## config.mk

```make
export PLATFORM = asap7
export DESIGN_NAME = rr_arb_64b
export DESIGN_NICKNAME = d
export VERILOG_FILES = /design/src/rtl/rr_arb_64b.sv
export SDC_FILE = /design/constraint.sdc
export NUM_CORES = 1
export LEC_CHECK = 0
export ABC_AREA = 1
export BUFFER_PORTS_ARGS = -buffer_cell BUFx2_ASAP7_75t_R
export CORE_MARGIN = 2.5
export CORE_UTILIZATION = 53
export CORNER = BC
export DETAILED_ROUTE_END_ITERATION = 12
export GPL_TIMING_DRIVEN = 0
export PLACE_DENSITY_LB_ADDON = 0.2
export SLEW_MARGIN = 20
export SYNTH_ARGS = -nofsm -noshare
export SYNTH_HDL_FRONTEND = slang
export SYNTH_SLANG_ARGS = --single-unit
```

## constraint.sdc

```tcl
# times in ps, capacitances in fF
create_clock -name clk_i -period 529 [get_ports clk_i]
set_input_delay 26.45 -clock clk_i [delete_from_list [all_inputs] [get_ports clk_i]]
set_output_delay 26.45 -clock clk_i [all_outputs]
set_load 2 [all_outputs]
```

## src/rtl/rr_arb_64b.sv

```systemverilog
// 64-requester round-robin arbiter with registered one-hot grant held until release.
// Optional watchdog forced release is built when ARB_WDT_EN is defined.
module rr_arb_64b #(
  parameter logic        RR_EN   = 1'b1,
  parameter int unsigned WDT_CYC = 256
) (
  input  logic        clk_i,
  input  logic        rst_n_i,
  input  logic        en_i,
  input  logic [63:0] req_i,
  input  logic        rel_i,
  output logic [63:0] gnt_o,
  output logic        gnt_vld_o,
  output logic [5:0]  gnt_idx_o,
  output logic        to_o
);

  // Handshake: a requester holds req_i high; once gnt_vld_o rises the grant is
  // owned until the owner pulses rel_i (or the watchdog fires); the slot then
  // spends one cycle in IDLE before the next grant can be issued.
  typedef enum logic {IDLE = 1'b0, GRANT = 1'b1} state_t;

  if (WDT_CYC < 2 || WDT_CYC > 65535) begin : g_wdt_range
    $error("rr_arb_64b: WDT_CYC out of range 2..65535");
  end

  state_t      state;
  logic [5:0]  ptr;
  logic [63:0] mask;
  logic [63:0] masked;
  logic [63:0] cand;
  logic [5:0]  win_idx;
  logic        wdt_hit;

  // Requests at or above the pointer take precedence; otherwise fall back to the full vector.
  always_comb begin
    mask    = RR_EN ? ({64{1'b1}} << ptr) : {64{1'b1}};
    masked  = req_i & mask;
    cand    = (|masked) ? masked : req_i;
    win_idx = '0;
    for (int i = 63; i >= 0; i--) begin
      if (cand[i]) win_idx = 6'(i);
    end
  end

  always_ff @(posedge clk_i or negedge rst_n_i) begin
    if (!rst_n_i) begin
      state     <= IDLE;
      ptr       <= '0;
      gnt_o     <= '0;
      gnt_vld_o <= 1'b0;
      gnt_idx_o <= '0;
    end else begin
      case (state)
        IDLE: begin
          if (en_i && (|req_i)) begin
            gnt_o     <= 64'd1 << win_idx;
            gnt_idx_o <= win_idx;
            gnt_vld_o <= 1'b1;
            state     <= GRANT;
          end
        end
        GRANT: begin
          if (rel_i || wdt_hit) begin
            gnt_o     <= '0;
            gnt_idx_o <= '0;
            gnt_vld_o <= 1'b0;
            ptr       <= gnt_idx_o + 6'd1;
            state     <= IDLE;
          end
        end
        default: state <= IDLE;
      endcase
    end
  end

`ifdef ARB_WDT_EN
  logic [15:0] wdt_cnt;

  // A release on the limit cycle wins, so the timeout pulse stays low.
  assign wdt_hit = (state == GRANT) && !rel_i && (wdt_cnt == 16'(WDT_CYC - 1));

  always_ff @(posedge clk_i or negedge rst_n_i) begin
    if (!rst_n_i) begin
      wdt_cnt <= '0;
      to_o    <= 1'b0;
    end else begin
      to_o <= wdt_hit;
      if (state != GRANT) begin
        wdt_cnt <= '0;
      end else if (!rel_i) begin
        wdt_cnt <= wdt_cnt + 16'd1;
      end
    end
  end
`else
  assign wdt_hit = 1'b0;
  assign to_o    = 1'b0;
`endif

endmodule

```

==> results of run 1 <==
==> report_power, final <==
part | switching, mW | internal, mW | total, mW
registers | 0.0152 | 0.179 | 0.194
logic | 0.519 | 0.292 | 0.811
clock network | 0.0822 | 0.0550 | 0.137
total | 0.617 | 0.525 | 1.14
==> path summary, 6_finish.rpt <==
kind,from,to,cells after the start
min reg2reg,gnt_idx_o[4],gnt_idx_o[4],1
max in group asynchronous,rst_n_i,gnt_o[28],4
max reg2reg,ptr[5],gnt_o[38],45
min,rel_i,state,4
min in group asynchronous,rst_n_i,gnt_o[31],3
max,ptr[5],gnt_o[38],45
==> per-stage QoR <==
step,util,setup TNS (ps)
after floorplan,-,-2920
after global placement,0.621,-6621
after detailed placement,0.621,-6749
after CTS,0.649,-5692
after global routing,0.661,-7929
final,0.661,-6392
==> cells by family (layout without fill, tap and decap cells) <==
group	count (synthesis)	in the layout	synth area share
AO/OA/AOI/OAI	304	304	0.299
buffers and inverters	281	490	0.134
flip-flops	78	78	0.263
other	2	79	0.000777
AND/OR/NAND/NOR	344	344	0.304
==> per-layer routing <==
metal	track usage	share of wire	vias to the layer above
M1	-	-	3654
M2	0.212	0.35	5045
M3	0.180	0.46	725
M4	0.0443	0.15	103
M5	0.0142	0.030	2
M6	0	0.00099	0
M7	0	0	-
==> critical path, delay by kind of cell (launching register included) <==
kind            cells  cell delay, ps
flops               1              44
simple gates        8             144
buf+inv             4              70
compound gates     33             347
==> cell usage in the layout (no fill, tap or decap), types with 45 or more instances in the layout <==
| cell | instances |
|---|---|
| INVx1 | 232 |
| BUFx2 | 164 |
| NAND2x1 | 119 |
| OAI21x1 | 119 |
| NOR2x1 | 85 |
| DFFASRHQNx1 | 78 |
| TIEHIx1 | 78 |
| AO21x1 | 77 |
| AOI21x1 | 65 |
| BUFx3 | 45 |
==> state kept, by name, summed over array words and instances (netlist names) <==
register,count
ptr,6
gnt_o,64
gnt_idx_o,6
state,1
gnt_vld_o,1
==> area by class of cell <==
cell class                 count  area, um^2  area share
clock inverter                 5       0.423     0.00308
multi-input combinational    648        68.8       0.500
clock buffer                  10        1.09     0.00796
sequential                    78        29.6       0.215
buffer                        41        4.58      0.0333
tap                          106        3.09      0.0225
inverter                     240        10.7      0.0780
tie                           79        3.46      0.0251
timing repair buffer         194        15.7       0.114
==> repair_timing <==
action	4_1_cts	5_1_grt
cloned	3	0
hold buffers	2	3
gates resized for setup	14	9
pin swaps	40	57
endpoints found under the hold margin	1	24
setup endpoints to repair	68	69
setup buffers	32	14
==> impl_metrics.yaml, run 1 <==
floorplanning:
  chipHeight_um: 19.6
  dieWidth_um: 19.6
  start_util: 0.541
  core_um2: 208
  rows: 53
  io_pins: 140
  die-area_um2: 383
run:
  maxCapViolations: 0
setup_path:
  cp.arrival_ps: 666
  critPathCaptureType: "flip-flop"
  cpPeakStageDelay_ps: 44
  critPathMaxFanout: 8
  criticalPathCategory: "reg -> reg"
  regToRegSetupSlack_ps: -104
  worst_ep_required_time_ps: 562
  slowest_stage: "DFFASRHQNx1"
  worst_setup_path_start_kind: "flip-flop"
yosys:
  yosysWarnings: 1
  synth.most_common_cell: "INVx1"
  synthCells: 1009
  postSynthAreaPerCell_um2: 0.112
  ys_seq_area_frac: 0.263
  synth_area_leaders: "DFFASRHQNx1 26%, OAI21x1 12%, NAND2x1 9.3%, INVx1 9.1%, AOI21x1 6.7%"
  netlist_area_um2: 113
  netlist_top_cells_count: "233 x INVx1, 120 x NAND2x1, 119 x OAI21x1"
  async_flop_share: 1.00
  ys_ff_latch: 78
  synth_cell_types: 33
  synth_top_cell_by_area: "DFFASRHQNx1"
  synthFlopType: "DFFASRHQNx1"
  synth_top_area_frac: 0.263
routing:
  wl_m2_um: 1070
  dr_total_vias: 9529
  m4_length_um: 465
  vias_per_cell: 6.80
  ant_nets: 0
  drc: 0
  dr.pass1.iters: 4
  wl_per_cell_um: 2.17
  routed-wl-m3_um: 1410
  routed_wirelength_um: 3040
  drt_iter0_drc: 152
layout:
  drive_gt1_frac: 0.273
  fin_nets: 1359
  layoutNonFillerInstCount: 1401
  design_area_um2: 137
  area_growth_pct: 22.1
  n_fill_cell: 1258
  num_antenna_cells: 0
sta:
  maxSlewViolCount: 0
  clock_skew_ps: 4.89
  tightestPinTransition_ps: 98.3
  setup_viol: 66
  rsz0062_at_grt: "true"
  hold_viol: 0
  min_period_ps: 633
  fin_ws_ps: -104
  fmax_ghz: 1.58
  min_period_over_period: 1.20
  slew_headroom: 0.693
  whs_ps: 8.56
global_route:
  grt_use_total: 0.0924
  grt.overflow.total: 0
  grt_max_degree: 79
  grt_pass1_vias: 8369
  grt_pass1_wl_um: 4550
clock_network:
  clkLatencyLatePin_ps: 49
  root_buffer: "BUFx4"
  cts_sinks: 78
  cts-buffers-inserted: 9
  cts_tree: "built"
  cts.path.max_buffers: 2
  h-tree-depth: 3
  clkTransAtPathRegs_ps: 19
placement:
  dp_hpwl_um: 2440
  dp_cells: 1330
  port_buffers: 138
  pre_cts_ws_ps: -108
  place_area_um2: 129
  gp_congestion: 0.601
power_and_ir_drop:
  power_mw: 1.14
  vdd_drop_max_mv: 3.18
  cellLeakagePower_nw: 75.4
  p_per_area_mw_per_mm2: 8310
outcome:
  outcome: "finished with violations"
  violations: "setup timing"
worst_hold_path:
  hold_path_class: "in -> reg"
Power figures use the tool's default switching activity.
==> run 2: changes to the inputs <==
RECOVER_POWER = 50   (was unset)
SETUP_SLACK_MARGIN = 50.0   (was unset)
==> run 2 against run 1 <==
  * The run still ends with setup timing unresolved
  * Combinational power up 14%
  * Die area is the same
  * Non-clock buffer count increased by 44
  * Sequential cell count stayed put
  * Worst hold slack got worse by 4.1 ps
  * Total power is 13% higher
  * Utilization is 3.3 points higher
==> impl_metrics.yaml, run 2 (synthesis results as in run 1) <==
outcome:
  outcome: "finished with violations"
  violations: "setup timing"
setup_path:
  slowest_stage: "DFFASRHQNx1"
  cpPeakStageDelay_ps: 45
  cp.arrival_ps: 664
  critPathCaptureType: "flip-flop"
  worst_setup_path_start_kind: "flip-flop"
  worst_path_most_repeated_cell: "OAI21x1"
  criticalPathCategory: "reg -> reg"
  worst_ep_required_time_ps: 562
  critPathMaxFanout: 8
sta:
  min_period_ps: 630
  clock_skew_ps: 3.70
  whs_ps: 4.42
  fmax_ghz: 1.59
  hold_viol: 0
  slew_headroom: 0.687
  maxSlewViolCount: 0
  tightestPinTransition_ps: 100
  min_period_over_period: 1.19
  setup_viol: 67
  rsz0062_at_grt: "true"
  fin_ws_ps: -101
layout:
  drive_gt1_frac: 0.319
  num_antenna_cells: 0
  area_growth_pct: 28.3
  n_fill_cell: 1146
  final_cell_mix: "229 x INVx1, 160 x BUFx2, 119 x NAND2x1, 119 x OAI21x1, 86 x NOR2x1"
  layoutNonFillerInstCount: 1446
  top_register: "gnt_o"
  largest_register_ffs: 64
  final_common_cell: "INVx1"
  reg_top3: "gnt_o (64), gnt_idx_o (6), ptr (6)"
  fin_nets: 1403
clock_network:
  clkLatencyLatePin_ps: 48
  clkTransAtPathRegs_ps: 20
  cts_sinks: 78
  root_buffer: "BUFx4"
  cts_tree: "built"
  h-tree-depth: 3
  cts-buffers-inserted: 9
  cts.path.max_buffers: 2
floorplanning:
  core_um2: 208
  io_pins: 140
  die-area_um2: 383
  rows: 53
  dieWidth_um: 19.6
  start_util: 0.541
  chipHeight_um: 19.6
global_route:
  grt_busiest_layer: "M2"
  use_m3: 0.192
  grt.overflow.total: 0
  grt_use_total: 0.0962
  grt_pass1_vias: 8725
  grt_pass1_wl_um: 4720
  grt.m2_usage: 0.222
  m4_usage: 0.0371
  grt_max_degree: 79
routing:
  wl_per_cell_um: 2.19
  drt_iter0_drc: 193
  drc: 0
  dr_total_vias: 9789
  vias_per_cell: 6.77
  ant_nets: 0
  dr.pass1.iters: 6
  routed_wirelength_um: 3160
run:
  maxCapViolations: 0
power_and_ir_drop:
  vdd_drop_max_mv: 4.19
  p_per_area_mw_per_mm2: 8950
  cellLeakagePower_nw: 84.7
placement:
  port_buffers: 138
  gp_congestion: 0.591
  dp_cells: 1330
  dp_hpwl_um: 2450
  pre_cts_ws_ps: -107
worst_hold_path:
  hold_path_class: "in -> async"
## run 2: repair_timing
action                                  in CTS  in global routing
hold endpoints to repair                     1                 21
gates cloned                                 5                  0
hold buffers                                 2                  4
setup buffers                               68                 19
gates resized for setup                    110                  7
endpoints found under the setup margin      70                 70
pin swaps                                   74                 42
## run 2: metrics by stage
| stage | util | setup TNS (ps) | cell area [um^2] | power, mW |
|---|---|---|---|---|
| floorplan | - | -2904 | 116 | 0.803 |
| global placement | 0.622 | -6501 | 129 | 0.921 |
| detailed placement | 0.622 | -6667 | 129 | 0.926 |
| CTS | 0.682 | -5484 | 142 | 1.24 |
| global route | 0.695 | -7727 | 144 | 1.33 |
| finish | 0.695 | -6247 | 144 | 1.29 |
## run 2: per-layer routing
metal  up-vias  routed length (um)  share of wire
M1        3746                   -              -
M2        5242                1120           0.35
M3         694                1500           0.48
M4         103                 445           0.14
M5           4                  90          0.028
M6           0                   1        0.00032
M7           -                   0              0
## run 2: critical path, delay by kind of cell, from the launching register on
family / cells / cell delay [ps]
AO/OA/AOI/OAI: 32 / 353
buffers and inverters: 4 / 57
flip-flops: 1 / 45
AND/OR/NAND/NOR: 8 / 144
## run 2: power breakdown
| group | total, mW | internal (mW) | switching [mW] | leakage, nW |
|---|---|---|---|---|
| registers | 0.195 | 0.179 | 0.0162 | 7.94 |
| clock network | 0.171 | 0.0906 | 0.0805 | 1.72 |
| logic | 0.925 | 0.382 | 0.543 | 75.0 |
## run 2: area by class of cell
type                            count  area, um^2  share of cell area
Timing Repair Buffer              238        20.5               0.142
Clock inverter                      3       0.262             0.00182
Buffer                             41        5.77              0.0400
Tap cell                          106        3.09              0.0214
Tie cell                           79        3.46              0.0239
Sequential cell                    78        29.6               0.205
Multi-Input combinational cell    648        69.2               0.479
Clock buffer                       13        1.79              0.0124
Inverter                          240        10.8              0.0747
## run 2: path summary, 6_finish.rpt
path	from	endpoint	slack [ps]	cells past startpoint
max	ptr[1]	gnt_o[46]	-101	44
min	rst_n_i	gnt_o[51]	4	4
max reg2reg	ptr[1]	gnt_o[46]	-101	44
min reg2reg	gnt_idx_o[4]	gnt_idx_o[4]	40	1
max in group asynchronous	rst_n_i	gnt_o[48]	393	6
min in group clk_i	rel_i	state	8	4
